--- src/rtl/ksa_arbiter_if.sv ---
`default_nettype none
// ============================================================================
// Module   : ksa_arbiter_if
// Purpose  : Requester/response bundle for the shared Kogge-Stone adder
//            arbiter. rsp_ovf exists only when KSA_ARB_OVF_EN is defined.
// Revision : 1.0 - initial release
// ============================================================================
interface ksa_arbiter_if #(
    parameter int NUM_REQ = 4,
    parameter int ID_W    = $clog2(NUM_REQ)
);
    logic [NUM_REQ-1:0]    req_valid;
    logic [NUM_REQ-1:0]    req_ready;
    logic [NUM_REQ*32-1:0] req_a;
    logic [NUM_REQ*32-1:0] req_b;
    logic [NUM_REQ-1:0]    req_sub;
    logic                  rsp_valid;
    logic                  rsp_ready;
    logic [ID_W-1:0]       rsp_id;
    logic [31:0]           rsp_sum;
    logic                  rsp_cout;
`ifdef KSA_ARB_OVF_EN
    logic                  rsp_ovf;

    modport master (
        output req_valid, req_a, req_b, req_sub, rsp_ready,
        input  req_ready, rsp_valid, rsp_id, rsp_sum, rsp_cout, rsp_ovf
    );
    modport slave (
        input  req_valid, req_a, req_b, req_sub, rsp_ready,
        output req_ready, rsp_valid, rsp_id, rsp_sum, rsp_cout, rsp_ovf
    );
`else
    modport master (
        output req_valid, req_a, req_b, req_sub, rsp_ready,
        input  req_ready, rsp_valid, rsp_id, rsp_sum, rsp_cout
    );
    modport slave (
        input  req_valid, req_a, req_b, req_sub, rsp_ready,
        output req_ready, rsp_valid, rsp_id, rsp_sum, rsp_cout
    );
`endif
endinterface
`default_nettype wire

--- src/rtl/ksa_arbiter.sv ---
`default_nettype none
// ============================================================================
// Module   : KSA_top / ksa_arbiter
// Purpose  : Round-robin arbiter sharing one registered 32-bit Kogge-Stone
//            add/sub datapath. Optional overflow flag: KSA_ARB_OVF_EN.
// Revision : 1.0 - initial release
// ============================================================================
module KSA_top (
    input  wire logic [31:0] i_a,
    input  wire logic [31:0] i_b,
    input  wire logic        i_cin,
    output logic      [31:0] o_sum,
    output logic             o_cout
);
    logic [31:0] w_b;
    logic [31:0] w_p;
    logic [31:0] w_gp;
    logic [31:0] w_pp;
    logic [31:0] w_gn;
    logic [31:0] w_pn;

    // cin=1 selects subtraction: B is inverted here and cin supplies the +1
    always_comb begin
        w_b      = i_cin ? ~i_b : i_b;
        w_p      = i_a ^ w_b;
        w_gp     = i_a & w_b;
        w_gp[0]  = w_gp[0] | (w_p[0] & i_cin);
        w_pp     = w_p;
        w_gn     = '0;
        w_pn     = '0;
        for (int l = 0; l < 5; l++) begin
            w_gn = w_gp;
            w_pn = w_pp;
            for (int i = (1 << l); i < 32; i++) begin
                w_gn[i] = w_gp[i] | (w_pp[i] & w_gp[i - (1 << l)]);
                w_pn[i] = w_pp[i] & w_pp[i - (1 << l)];
            end
            w_gp = w_gn;
            w_pp = w_pn;
        end
        o_sum  = w_p ^ {w_gp[30:0], i_cin};
        o_cout = w_gp[31];
    end
endmodule

module ksa_arbiter #(
    parameter int NUM_REQ = 4,
    parameter int ID_W    = $clog2(NUM_REQ)
) (
    input  wire logic    clk,
    input  wire logic    rst,
    ksa_arbiter_if.slave bus
);
    typedef enum logic [1:0] {
        S_IDLE = 2'd0,
        S_EXEC = 2'd1,
        S_RESP = 2'd2
    } state_t;

    state_t             r_state;
    state_t             w_state_nxt;
    logic [ID_W-1:0]    r_rr_ptr;
    logic [ID_W-1:0]    r_op_id;
    logic [31:0]        r_op_a;
    logic [31:0]        r_op_b;
    logic               r_op_sub;
    logic               r_rsp_valid;
    logic [ID_W-1:0]    r_rsp_id;
    logic [31:0]        r_rsp_sum;
    logic               r_rsp_cout;

    logic [ID_W:0]      w_idx_wide;
    logic [ID_W-1:0]    w_idx;
    logic [ID_W-1:0]    w_winner;
    logic [ID_W-1:0]    w_ptr_nxt;
    logic               w_found;
    logic               w_grant;
    logic [NUM_REQ-1:0] w_req_ready;
    logic [31:0]        w_sel_a;
    logic [31:0]        w_sel_b;
    logic               w_sel_sub;
    logic [31:0]        w_sum;
    logic               w_cout;

    // Scan starting at the round-robin pointer, wrapping modulo NUM_REQ
    always_comb begin
        w_found    = 1'b0;
        w_winner   = '0;
        w_idx_wide = '0;
        w_idx      = '0;
        for (int k = 0; k < NUM_REQ; k++) begin
            w_idx_wide = {1'b0, r_rr_ptr} + (ID_W+1)'(k);
            if (w_idx_wide >= (ID_W+1)'(NUM_REQ)) begin
                w_idx_wide = w_idx_wide - (ID_W+1)'(NUM_REQ);
            end
            w_idx = w_idx_wide[ID_W-1:0];
            if (!w_found && bus.req_valid[w_idx]) begin
                w_found  = 1'b1;
                w_winner = w_idx;
            end
        end
    end

    assign w_ptr_nxt = (w_winner == ID_W'(NUM_REQ - 1)) ? '0 : w_winner + 1'b1;
    assign w_grant   = (r_state == S_IDLE) && w_found && !rst;

    always_comb begin
        w_sel_a   = '0;
        w_sel_b   = '0;
        w_sel_sub = 1'b0;
        for (int i = 0; i < NUM_REQ; i++) begin
            if (w_winner == ID_W'(i)) begin
                w_sel_a   = bus.req_a[32*i +: 32];
                w_sel_b   = bus.req_b[32*i +: 32];
                w_sel_sub = bus.req_sub[i];
            end
        end
    end

    always_ff @(posedge clk) begin
        if (rst) begin
            r_state <= S_IDLE;
        end else begin
            r_state <= w_state_nxt;
        end
    end

    always_comb begin
        w_state_nxt = r_state;
        w_req_ready = '0;
        case (r_state)
            S_IDLE: begin
                if (w_found) begin
                    w_req_ready = NUM_REQ'(1) << w_winner;
                    w_state_nxt = S_EXEC;
                end
            end
            S_EXEC:  w_state_nxt = S_RESP;
            S_RESP: begin
                if (r_rsp_valid && bus.rsp_ready) begin
                    w_state_nxt = S_IDLE;
                end
            end
            default: w_state_nxt = S_IDLE;
        endcase
        if (rst) begin
            w_req_ready = '0;
        end
    end

    KSA_top u_ksa (
        .i_a    (r_op_a),
        .i_b    (r_op_b),
        .i_cin  (r_op_sub),
        .o_sum  (w_sum),
        .o_cout (w_cout)
    );

    always_ff @(posedge clk) begin
        if (rst) begin
            r_rr_ptr    <= '0;
            r_op_a      <= '0;
            r_op_b      <= '0;
            r_op_sub    <= 1'b0;
            r_op_id     <= '0;
            r_rsp_valid <= 1'b0;
            r_rsp_id    <= '0;
            r_rsp_sum   <= '0;
            r_rsp_cout  <= 1'b0;
        end else begin
            if (w_grant) begin
                r_op_a   <= w_sel_a;
                r_op_b   <= w_sel_b;
                r_op_sub <= w_sel_sub;
                r_op_id  <= w_winner;
                r_rr_ptr <= w_ptr_nxt;
            end
            if (r_state == S_EXEC) begin
                r_rsp_sum   <= w_sum;
                r_rsp_cout  <= w_cout;
                r_rsp_id    <= r_op_id;
                r_rsp_valid <= 1'b1;
            end else if (r_state == S_RESP && bus.rsp_ready) begin
                r_rsp_valid <= 1'b0;
            end
        end
    end

`ifdef KSA_ARB_OVF_EN
    logic r_rsp_ovf;
    logic w_ovf;

    // Signed overflow: result sign differs from A when operand signs allow it
    assign w_ovf = r_op_sub ? ((r_op_a[31] != r_op_b[31]) && (w_sum[31] != r_op_a[31]))
                            : ((r_op_a[31] == r_op_b[31]) && (w_sum[31] != r_op_a[31]));

    always_ff @(posedge clk) begin
        if (rst) begin
            r_rsp_ovf <= 1'b0;
        end else if (r_state == S_EXEC) begin
            r_rsp_ovf <= w_ovf;
        end
    end

    assign bus.rsp_ovf = r_rsp_ovf;
`endif

    assign bus.req_ready = w_req_ready;
    assign bus.rsp_valid = r_rsp_valid;
    assign bus.rsp_id    = r_rsp_id;
    assign bus.rsp_sum   = r_rsp_sum;
    assign bus.rsp_cout  = r_rsp_cout;
endmodule
`default_nettype wire

--- src/flat_wrapper.sv ---
// flat-port wrapper written by rule: the top's interface ports become plain ports
module ksa_arbiter_flat 
#(
    parameter int NUM_REQ = 4,
    parameter int ID_W    = $clog2(NUM_REQ)
)
  (clk, rst, bus_req_valid, bus_req_a, bus_req_b, bus_req_sub, bus_rsp_ready, bus_req_ready, bus_rsp_valid, bus_rsp_id, bus_rsp_sum, bus_rsp_cout);
  ksa_arbiter_if #(.NUM_REQ(NUM_REQ), .ID_W(ID_W)) bus_i ();
  input  wire logic clk;
  input  wire logic rst;
  input wire logic [$bits(bus_i.req_valid)-1:0] bus_req_valid;
  input wire logic [$bits(bus_i.req_a)-1:0] bus_req_a;
  input wire logic [$bits(bus_i.req_b)-1:0] bus_req_b;
  input wire logic [$bits(bus_i.req_sub)-1:0] bus_req_sub;
  input wire logic [$bits(bus_i.rsp_ready)-1:0] bus_rsp_ready;
  output wire logic [$bits(bus_i.req_ready)-1:0] bus_req_ready;
  output wire logic [$bits(bus_i.rsp_valid)-1:0] bus_rsp_valid;
  output wire logic [$bits(bus_i.rsp_id)-1:0] bus_rsp_id;
  output wire logic [$bits(bus_i.rsp_sum)-1:0] bus_rsp_sum;
  output wire logic [$bits(bus_i.rsp_cout)-1:0] bus_rsp_cout;
  assign bus_i.req_valid = bus_req_valid;
  assign bus_i.req_a = bus_req_a;
  assign bus_i.req_b = bus_req_b;
  assign bus_i.req_sub = bus_req_sub;
  assign bus_i.rsp_ready = bus_rsp_ready;
  assign bus_req_ready = bus_i.req_ready;
  assign bus_rsp_valid = bus_i.rsp_valid;
  assign bus_rsp_id = bus_i.rsp_id;
  assign bus_rsp_sum = bus_i.rsp_sum;
  assign bus_rsp_cout = bus_i.rsp_cout;
  ksa_arbiter #(.NUM_REQ(NUM_REQ), .ID_W(ID_W)) u_core (.clk(clk), .rst(rst), .bus(bus_i));
endmodule
--- config.mk ---
export PLATFORM = ihp-sg13g2
export DESIGN_NAME = ksa_arbiter_flat
export DESIGN_NICKNAME = d
export VERILOG_FILES = /design/src/rtl/ksa_arbiter_if.sv /design/src/rtl/ksa_arbiter.sv /design/src/flat_wrapper.sv
export SDC_FILE = /design/constraint.sdc
export NUM_CORES = 1
export LEC_CHECK = 0
export BUFFER_PORTS_ARGS = -buffer_cell sg13g2_buf_2
export CORE_ASPECT_RATIO = 1.4
export CORE_MARGIN = 20
export CORE_UTILIZATION = 40
export DETAILED_ROUTE_END_ITERATION = 8
export HOLD_SLACK_MARGIN = 0.06
export PLACE_DENSITY = 0.64
export RECOVER_POWER = 50
export SLEW_MARGIN = 20
export SYNTH_ARGS = -nofsm -noshare
export SYNTH_HDL_FRONTEND = slang
export SYNTH_HIERARCHICAL = 1
export SYNTH_SLANG_ARGS = --single-unit
export TNS_END_PERCENT = 20
--- constraint.sdc ---
create_clock -name clk -period 4.6 [get_ports clk]
set_input_delay 0.46 -clock clk [delete_from_list [all_inputs] [get_ports clk]]
set_output_delay 0.46 -clock clk [all_outputs]
set_load 0.02 [all_outputs]
==> impl_metrics.py, run 1 <==
metrics = {
    "status": {
        "status": "finished with violations",
        "violations": "max-fanout violations",
    },
    "global_route": {
        "grt.overflow.total": 0,
        "grt_pass1_wl_mm": 83.4,
        "grt_usage": 0.101,
        "grt_pass1_vias": 12700,
        "antenna_found_initial": 0,
        "grt_max_degree": 17,
    },
    "timing": {
        "period_share": 0.572,
        "fin_setup_tns_ns": 0,
        "hold_viol_final": 0,
        "fin_crit_ns": 2.63,
        "drv_fanout": 1,
        "tightest_slew_ns": 0.475,
        "setup_viol": 0,
        "slew_headroom": 0.811,
        "grt_setup_unrepaired": "false",
        "fmax_mhz": 380,
        "report.final.slew_viol_count": 0,
        "fin_skew_ns": 0.00567,
    },
    "clocking": {
        "cts_buffer_depth": 2,
        "holdBufCountCts": 0,
        "cts_buffers": 17,
        "htree_levels": 4,
        "cts.sinks": 107,
        "cts_tree": "built",
        "clk_latency_ns": 0.31,
        "cts_post_setup_buffers_inserted": 0,
        "clk_pin_slew_ns": 0.03,
        "root_buffer": "buf_8",
        "cts_resized": 0,
    },
    "detailed_routing": {
        "wl_metal4_mm": 1.95,
        "drtAntennaViolNets": 0,
        "drtIter0Drc": 776,
        "dr.pass1.iters": 5,
        "metal3_length_mm": 27.4,
        "drt_wl_total_mm": 54.8,
        "drc": 0,
        "num_vias": 12600,
        "routedWlPerCell_um": 26.2,
        "wl_metal2_mm": 25.5,
        "vias_per_cell": 6.04,
    },
    "setup_path": {
        "slowest_stage": "a221oi_1",
        "crit_path_cell_trace": "buf_1 > and2_2 > or2_1 > a221oi_1 > a221oi_1 > o21ai_1 > a21oi_2 > a221oi_1 > a21oi_1 > nand2_1 > a221oi_1 > nor3_1 > xor2_1 > nand2_1 > a21oi_1",
        "cp_max_fo": 8,
        "cp.buffers_inverters": 1,
        "crit_family": "compound AO/OA/AOI/OAI gates",
        "critical_path_required_ns": 4.78,
        "cp-end-kind": "flop",
        "critPathMostFrequentCell": "a221oi_1",
        "cp-start-kind": "flop",
        "cp.arrival_ns": 2.81,
        "slowest_delay_ns": 0.34,
        "crit_type": "reg -> reg",
    },
    "logic_synthesis": {
        "avgSynthCellArea_um2": 12.5,
        "ys_ff_latch": 107,
        "yosysSeqAreaShare": 0.258,
        "synthCells": 1625,
        "netlist_area_um2": 20300,
        "netlist.area_leader.share": 0.258,
        "yosysTopAreaCell": "dfrbpq_1",
        "ys_types": 37,
        "ys_top_cells_by_area": "dfrbpq_1 26%, o21ai_1 10%, and3_1 8.0%",
        "synth_top_flop_cell": "dfrbpq_1",
        "ys_warn_count": 5,
    },
    "finish": {
        "final_common_cell": "buf_2",
        "final_cell_mix": "269 x buf_2, 239 x buf_1, 223 x o21ai_1, 186 x nand2_1, 175 x a21oi_1",
        "drive_above_1_share": 0.141,
        "n_fill_cell": 3164,
        "nNetsFinal": 2355,
        "n_antenna_cell": 0,
        "multiInputGateArea_um2": 12700,
        "final-seq-area_um2": 5240,
        "area_growth_pct": 19.2,
    },
    "power_and_ir_drop": {
        "power_density_nw_per_um2": 156,
        "leakage_nw": 1670,
        "p_total_w": 0.00377,
        "irDropWorstVdd_mv": 7.31,
    },
    "worst_hold_path": {
        "hold_path_class": "reg -> reg",
    },
    "placement": {
        "gp_congestion": 0.630,
        "io_buffers": 306,
        "hpwl_mm": 46.6,
    },
    "floorplanning": {
        "die_area_um2": 70700,
        "core-area_um2": 49600,
        "die_w_um": 230,
        "taps": 0,
        "start_util": 0.410,
        "rows": 69,
        "die-height_um": 307,
        "ioPinCount": 307,
    },
    "job": {
        "maxCapViolCount": 0,
    },
}
cell usage after synthesis (5+ instances only):
| library cell | count |
|---|---|
| a21oi_1 | 175 |
| and2_1 | 73 |
| xor2_1 | 28 |
| buf_16 | 5 |
| a22oi_1 | 18 |
| or2_1 | 9 |
| nand2_1 | 185 |
| buf_4 | 15 |
| a221oi_1 | 89 |
| buf_8 | 9 |
| a21o_1 | 34 |
| or4_1 | 6 |
| buf_2 | 65 |
| nand3b_1 | 10 |
| inv_1 | 94 |
| nand4_1 | 7 |
| dfrbpq_1 | 107 |
| nand2b_1 | 32 |
| o21ai_1 | 223 |
| nor2b_1 | 27 |
| or3_1 | 10 |
| buf_1 | 76 |
| and3_1 | 128 |
| nor3_1 | 15 |
| nor2_1 | 42 |
| xnor2_1 | 65 |
| nand3_1 | 59 |
flip-flops by register name, summed over array words and instances, names as in the netlist:
register	count
u_core/bus.rsp_cout	1
u_core/bus.rsp_id	2
u_core/r_state	2
u_core/r_rr_ptr	2
u_core/r_op_sub	1
u_core/r_op_b	32
u_core/r_op_a	32
u_core/bus.rsp_sum	32
u_core/bus.rsp_valid	1
u_core/r_op_id	2
power breakdown:
part	internal [W]	switching, W
Clock	0.000525	0.000280
Combinational	0.000583	0.000803
Sequential	0.00146	0.000117
Total	0.00257	0.00120
through the flow:
stage          cells  hold WS [ns]   util  setup slack, ns  area, um2
6_report        2091         0.293  0.488             1.97      24200
5_1_grt         2091         0.278  0.488             1.69      24200
4_1_cts         2091         0.283  0.490             1.98      24300
3_5_place_dp    2069         0.287  0.474             1.99      23500
3_3_place_gp    2069         0.285  0.474             2.04      23500
2_1_floorplan   1731         0.273      -             2.55      21100
cells by family (layout without fill, tap and decap cells):
group | after synthesis | count (layout) | share of synthesized area
other | 1 | 107 | 0.000357
DFF | 107 | 107 | 0.258
buffers and inverters | 267 | 627 | 0.115
AOI/OAI and AO/OA | 540 | 540 | 0.273
muxes | 2 | 2 | 0.00179
and+or+nand+nor | 615 | 615 | 0.285
xor gates and xnor gates | 93 | 93 | 0.0665
worst min-delay path, cell delays in order, from the launching register on:
cell and delay, ns:
dfrbpq_1 0.17, nand2_1 0.03, a21oi_1 0.05
worst paths after layout:
check	startpoint	end	slack, ns	depth (start not counted)
max	u_core/r_op_a[1]$_SDFFE_PP0P_	u_core/bus.rsp_sum[28]$_SDFFE_PP0P_	1.97	15
min	u_core/bus.rsp_sum[26]$_SDFFE_PP0P_	u_core/bus.rsp_sum[26]$_SDFFE_PP0P_	0.29	2
max reg2reg	u_core/r_op_a[1]$_SDFFE_PP0P_	u_core/bus.rsp_sum[28]$_SDFFE_PP0P_	1.97	15
min reg2reg	u_core/bus.rsp_sum[26]$_SDFFE_PP0P_	u_core/bus.rsp_sum[26]$_SDFFE_PP0P_	0.29	2
cell type report:
class                      count  area share
multi-input combinational   1250       0.525
sequential                   107       0.217
timing repair buffer         508       0.172
tie                          107      0.0321
clock buffer                  17      0.0310
inverter                      97      0.0219
clock inverter                 5     0.00112
per-layer routing:
metal,share of wire,track usage
Metal5,0.00011,0
Metal4,0.036,0.00274
Metal2,0.46,0.229
Metal3,0.50,0.179
(Power assumes the default switching activity.)
==> run 2, diff against run 1 <==
--- a/config.mk
+++ b/config.mk
@@ -5,13 +5,14 @@
 export SDC_FILE = /design/constraint.sdc
 export NUM_CORES = 1
 export LEC_CHECK = 0
+export ABC_AREA = 1
 export BUFFER_PORTS_ARGS = -buffer_cell sg13g2_buf_2
 export CORE_ASPECT_RATIO = 1.4
 export CORE_MARGIN = 20
 export CORE_UTILIZATION = 40
 export DETAILED_ROUTE_END_ITERATION = 8
 export HOLD_SLACK_MARGIN = 0.06
-export PLACE_DENSITY = 0.64
+export PLACE_DENSITY = 0.69
 export RECOVER_POWER = 50
 export SLEW_MARGIN = 20
 export SYNTH_ARGS = -nofsm -noshare
==> constraint.sdc (replaced) <==
create_clock -name clk -period 2.2 [get_ports clk]
set_input_delay 0.22 -clock clk [delete_from_list [all_inputs] [get_ports clk]]
set_output_delay 0.22 -clock clk [all_outputs]
set_load 0.02 [all_outputs]
==> impl_metrics.py, run 2 <==
metrics = {
    "status": {
        "status": "finished with violations",
        "violations": "max-fanout violations, negative setup slack",
    },
    "logic_synthesis": {
        "avgSynthCellArea_um2": 11.7,
        "synthCells": 1360,
        "yosysTopAreaCell": "dfrbpq_1",
        "yosysSeqAreaShare": 0.331,
        "ys_ff_latch": 107,
        "synth_top_flop_cell": "dfrbpq_1",
        "ys_top_cells_by_area": "dfrbpq_1 33%, nand2_1 14%, nand3_1 11%",
        "yosys-top-cells-count": "300 x nand2_1, 193 x nand3_1, 162 x inv_1",
        "netlist.area_leader.share": 0.331,
        "ys_types": 25,
        "synth.most_common_cell": "nand2_1",
        "ys_warn_count": 5,
        "netlist_area_um2": 15800,
    },
    "clocking": {
        "htree_levels": 4,
        "cts_buffers": 17,
        "root_buffer": "buf_8",
        "clk_latency_ns": 0.31,
        "cts.sinks": 107,
        "cts_buffer_depth": 2,
        "cts_tree": "built",
        "clk_pin_slew_ns": 0.03,
    },
    "setup_path": {
        "slowest_delay_ns": 0.22,
        "cp_max_fo": 5,
        "timing.rr.end": "u_core/bus.rsp_sum[30]$_SDFFE_PP0P_",
        "cp-start-kind": "flop",
        "cp.buffers_inverters": 3,
        "slowest_stage": "dfrbpq_2",
        "ff2ff_setup_slack_ns": -0.60,
        "crit_family": "simple AND/OR/NAND/NOR gates",
        "critPathMostFrequentCell": "nand2_2",
        "crit_type": "reg -> reg",
        "rr_startpoint": "u_core/r_op_sub$_SDFFE_PP0P_",
        "cp-end-kind": "flop",
        "critical_path_required_ns": 2.39,
        "cp.arrival_ns": 2.99,
        "r2r_cells": 33,
    },
    "power_and_ir_drop": {
        "leakage_nw": 1150,
        "p_sw_frac": 0.386,
        "power_density_nw_per_um2": 510,
        "power.internal_w": 0.00687,
        "seqPwrFrac": 0.309,
        "pwr-share-comb": 0.533,
        "p_switching_w": 0.00431,
        "irDropWorstVdd_mv": 8.06,
        "pwr-share-clk": 0.158,
        "p_total_w": 0.0112,
    },
    "finish": {
        "nNetsFinal": 2275,
        "final_cell_mix": "301 x buf_1, 301 x buf_2, 264 x nand2_1, 193 x nand3_1, 159 x inv_1",
        "fin_cells": 2021,
        "drive_above_1_share": 0.210,
        "n_antenna_cell": 0,
        "area_growth_pct": 38.4,
    },
    "global_route": {
        "grt_max_degree": 17,
        "antenna_found_initial": 0,
        "grt_usage": 0.117,
        "grt_pass1_wl_mm": 75.5,
        "use_metal2": 0.298,
        "grt.busiest_layer": "Metal2",
        "grt_pass1_vias": 11000,
        "metal4_usage": 0.00742,
        "grt.overflow.total": 0,
        "metal3_usage": 0.175,
    },
    "placement": {
        "io_buffers": 306,
        "gp_congestion": 0.625,
        "hpwl_mm": 40.4,
        "dp_cells": 1927,
    },
    "detailed_routing": {
        "drc": 0,
        "drt_wl_total_mm": 49.7,
        "routedWlPerCell_um": 24.6,
        "drtIter0Drc": 630,
        "num_vias": 10800,
        "drtAntennaViolNets": 0,
        "dr.pass1.iters": 5,
        "vias_per_cell": 5.34,
    },
    "timing": {
        "hold_viol_final": 0,
        "fin_setup_tns_ns": -6.77,
        "slew_headroom": 0.863,
        "tightest_slew_ns": 0.344,
        "grt_setup_unrepaired": "true",
        "fin_skew_ns": 0.0145,
        "fin_crit_ns": 2.80,
        "fmax_mhz": 357,
        "layout_setup_ws_ns": -0.598,
        "period_share": 1.27,
        "report.final.slew_viol_count": 0,
        "drv_fanout": 1,
        "setup_viol": 16,
    },
    "floorplanning": {
        "core-area_um2": 38700,
        "rows": 61,
        "taps": 0,
        "die_area_um2": 57400,
        "start_util": 0.409,
        "die_w_um": 208,
        "ioPinCount": 307,
        "die-height_um": 275,
    },
    "worst_hold_path": {
        "hold_depth": 3,
        "hold_path_class": "in -> reg",
        "hold_start": "bus_req_a[6]",
        "worstHoldEndpoint": "u_core/r_op_a[6]$_SDFFE_PP0P_",
    },
    "job": {
        "maxCapViolCount": 0,
    },
}
run 2: routing by layer:
metal | vias to the layer above | wire, um
Metal4 | 5 | 2790
Metal3 | 340 | 20700
Metal1 | 5609 | -
Metal5 | - | 33
Metal2 | 4834 | 26200
run 2: power by group through the flow:
stage	combinational (W)	clock [W]	sequential, W
global route	0.00668	0.00186	0.00349
detailed placement	0.00522	0	0.00348
CTS	0.00574	0.00180	0.00346
global placement	0.00516	0	0.00347
finish	0.00597	0.00177	0.00345
floorplan	0.00352	0	0.00348
run 2: area by class of cell:
cell class	count	area [um2]
fill	2337	16800
multi-input combinational	1000	8940
sequential	107	5250
timing repair buffer	612	5210
inverter	163	907
clock buffer	27	822
tie	107	777
clock inverter	5	27.2
run 2: worst min-delay path, cell delays in order:
cell     delay, ns
buf_2         0.06
a21oi_1       0.07
a21oi_1       0.07
run 2: timing repair:
item / in CTS / in global routing
setup buffers: 112 / 19
resized for setup: 24 / 73
pin swaps: 4 / 13
hold endpoints to repair: 2 / 0
cloned: 0 / 0
setup endpoints to repair: 15 / 78
hold buffers: 1 / 0
run 2: worst max path at each step:
stage / from / end / depth (start not counted)
detailed placement: u_core/r_op_sub$_SDFFE_PP0P_ / u_core/bus.rsp_sum[31]$_SDFFE_PP0P_ / 37
CTS: u_core/r_op_sub$_SDFFE_PP0P_ / u_core/bus.rsp_sum[30]$_SDFFE_PP0P_ / 33
global route: u_core/r_op_sub$_SDFFE_PP0P_ / u_core/bus.rsp_sum[26]$_SDFFE_PP0P_ / 32
floorplan: u_core/r_op_sub$_SDFFE_PP0P_ / u_core/bus.rsp_sum[30]$_SDFFE_PP0P_ / 34
finish: u_core/r_op_sub$_SDFFE_PP0P_ / u_core/bus.rsp_sum[30]$_SDFFE_PP0P_ / 33
global placement: u_core/r_op_sub$_SDFFE_PP0P_ / u_core/bus.rsp_sum[30]$_SDFFE_PP0P_ / 33
run 2: stage by stage:
step	worst slack, ns	utilization	hold slack [ns]	instance area (um2)
floorplan	-0.279	-	0.266	16600
global route	-0.826	0.566	0.106	21900
CTS	-0.409	0.570	0.108	22100
detailed placement	-0.495	0.524	0.285	20300
finish	-0.598	0.566	0.143	21900
global placement	-0.406	0.524	0.276	20300
run 2: cell families (layout without fill, tap and decap cells):
group	count (synthesis)	count (layout)	synth area share
other	1	107	0.000458
AOI/OAI and AO/OA	196	196	0.113
DFF	107	107	0.331
xor gates and xnor gates	55	55	0.0504
buffers and inverters	252	807	0.119
and+or+nand+nor	749	749	0.387
==> run 3, diff against run 2 <==
==> constraint.sdc (replaced) <==
create_clock -name clk -period 2.2 [get_ports clk]
set_input_delay 0.22 -clock clk [delete_from_list [all_inputs] [get_ports clk]]
set_output_delay 0.22 -clock clk [all_outputs]
set_load 0.01 [all_outputs]
==> impl_metrics.py, run 3 (synthesized netlist as in run 2, its figures left out) <==
metrics = {
    "placement": {
        "pre_cts_slack_ns": -0.479,
        "io_buffers": 306,
        "gp_congestion": 0.629,
        "dp_cells": 1912,
        "placed_area_um2": 20200,
        "hpwl_mm": 39.8,
    },
    "clocking": {
        "cts_buffers": 17,
        "root_buffer": "buf_8",
        "cts_tree": "built",
        "cts.sinks": 107,
        "htree_levels": 4,
        "cts_buffer_depth": 2,
        "clk_latency_ns": 0.31,
        "clk_pin_slew_ns": 0.03,
    },
    "detailed_routing": {
        "drc": 0,
        "drtIter0Drc": 587,
        "routedWlPerCell_um": 23.8,
        "vias_per_cell": 5.25,
        "dr.pass1.iters": 5,
        "num_vias": 10500,
        "drt_wl_total_mm": 47.4,
        "drtAntennaViolNets": 0,
    },
    "timing": {
        "period_share": 1.28,
        "hold_viol_final": 0,
        "grt_setup_unrepaired": "true",
        "report.final.slew_viol_count": 0,
        "setup_viol": 17,
        "tightest_slew_ns": 0.308,
        "fmax_mhz": 356,
        "slew_headroom": 0.877,
        "drv_fanout": 1,
        "fin_crit_ns": 2.81,
        "fin_hold_ws_ns": 0.146,
        "layout_setup_ws_ns": -0.607,
        "fin_skew_ns": 0.0117,
    },
    "setup_path": {
        "path_depth": 34,
        "cp-end-kind": "flop",
        "cp-start-kind": "flop",
        "slowest_stage": "dfrbpq_2",
        "crit_end": "u_core/bus.rsp_sum[30]$_SDFFE_PP0P_",
        "cp_max_fo": 5,
        "slowest_delay_ns": 0.22,
        "cp.arrival_ns": 2.99,
        "setup.worst_path.start": "u_core/r_op_sub$_SDFFE_PP0P_",
        "cp.buffers_inverters": 2,
        "critical_path_required_ns": 2.38,
        "r2r_cells": 34,
        "crit_type": "reg -> reg",
        "timing.rr.end": "u_core/bus.rsp_sum[30]$_SDFFE_PP0P_",
        "ff2ff_setup_slack_ns": -0.61,
        "critPathMostFrequentCell": "nand2_2",
        "rr_startpoint": "u_core/r_op_sub$_SDFFE_PP0P_",
        "crit_family": "simple AND/OR/NAND/NOR gates",
    },
    "job": {
        "maxCapViolCount": 0,
    },
    "global_route": {
        "antenna_found_initial": 0,
        "grt_pass1_vias": 10400,
        "grt_usage": 0.111,
        "grt.overflow.total": 0,
        "grt_pass1_wl_mm": 71.3,
        "grt_max_degree": 17,
    },
    "finish": {
        "area_growth_pct": 36.8,
        "final_cell_mix": "293 x buf_2, 284 x buf_1, 277 x nand2_1, 193 x nand3_1, 163 x inv_1",
        "drive_above_1_share": 0.198,
        "final_common_cell": "buf_2",
        "final_area_um2": 21700,
        "fin_cells": 1995,
        "n_antenna_cell": 0,
        "nNetsFinal": 2249,
    },
    "floorplanning": {
        "die_area_um2": 57400,
        "start_util": 0.409,
        "ioPinCount": 307,
        "taps": 0,
        "die-height_um": 275,
        "rows": 61,
        "core-area_um2": 38700,
        "die_w_um": 208,
    },
    "worst_hold_path": {
        "hold_path_class": "in -> reg",
    },
    "power_and_ir_drop": {
        "power_density_nw_per_um2": 493,
        "irDropWorstVdd_mv": 39.8,
        "p_total_w": 0.0107,
        "leakage_nw": 1170,
    },
    "status": {
        "violations": "max-fanout violations, negative setup slack",
        "status": "finished with violations",
    },
}
==> run 3: how the worst min path moves through the flow <==
stage	start	endpoint	slack [ns]	cells after the start
final	bus_req_a[20]	u_core/r_op_a[20]$_SDFFE_PP0P_	0.15	3
after floorplan	u_core/r_op_id[0]$_SDFFE_PP0P_	u_core/bus.rsp_id[0]$_SDFFE_PP0P_	0.27	2
after global routing	bus_req_a[6]	u_core/r_op_a[6]$_SDFFE_PP0P_	0.13	3
after CTS	bus_req_a[20]	u_core/r_op_a[20]$_SDFFE_PP0P_	0.13	3
after detailed placement	u_core/r_op_id[1]$_SDFFE_PP0P_	u_core/bus.rsp_id[1]$_SDFFE_PP0P_	0.28	2
after global placement	u_core/r_op_id[0]$_SDFFE_PP0P_	u_core/bus.rsp_id[0]$_SDFFE_PP0P_	0.28	2
==> run 3: layer usage <==
metal / vias to the layer above / wire length (um) / global-route usage
Metal1: 5560 / - / -
Metal2: 4603 / 24800 / 0.279
Metal3: 316 / 20200 / 0.170
Metal4: 2 / 2400 / 0.00462
Metal5: - / 0 / 0
==> run 3: timing repair <==
item,4_1_cts,5_1_grt
setup endpoints to repair,13,20
hold endpoints to repair,2,0
resized for setup,22,46
setup buffers,49,8
hold buffers,1,0
pin swaps,3,10
==> run 3: cell type report <==
class	count	area, um2
Timing Repair Buffer	586	5020
Clock buffer	27	822
Multi-Input combinational cell	1000	8890
Clock inverter	5	27.2
Inverter	163	904
Fill cell	2342	17100
Tie cell	107	777
Sequential cell	107	5250
==> run 3: power by group <==
part | internal, W | total, W | switching [W]
sequential | 0.00325 | 0.00345 | 0.000197
clock | 0.00115 | 0.00174 | 0.000591
combinational | 0.00225 | 0.00549 | 0.00324
total | 0.00665 | 0.0107 | 0.00403
==> run 3: per-stage QoR <==
step / utilization / TNS (ns)
2_1_floorplan: - / -1.72
3_5_place_dp: 0.522 / -4.21
4_1_cts: 0.556 / -4.26
3_3_place_gp: 0.522 / -3.22
6_report: 0.560 / -6.93
5_1_grt: 0.560 / -11.14
==> run 3: tightest hold or removal path, delay by kind of cell <==
kind / cells / cell delay, ns
AOI/OAI and AO/OA: 2 / 0.14
buffers and inverters: 1 / 0.06
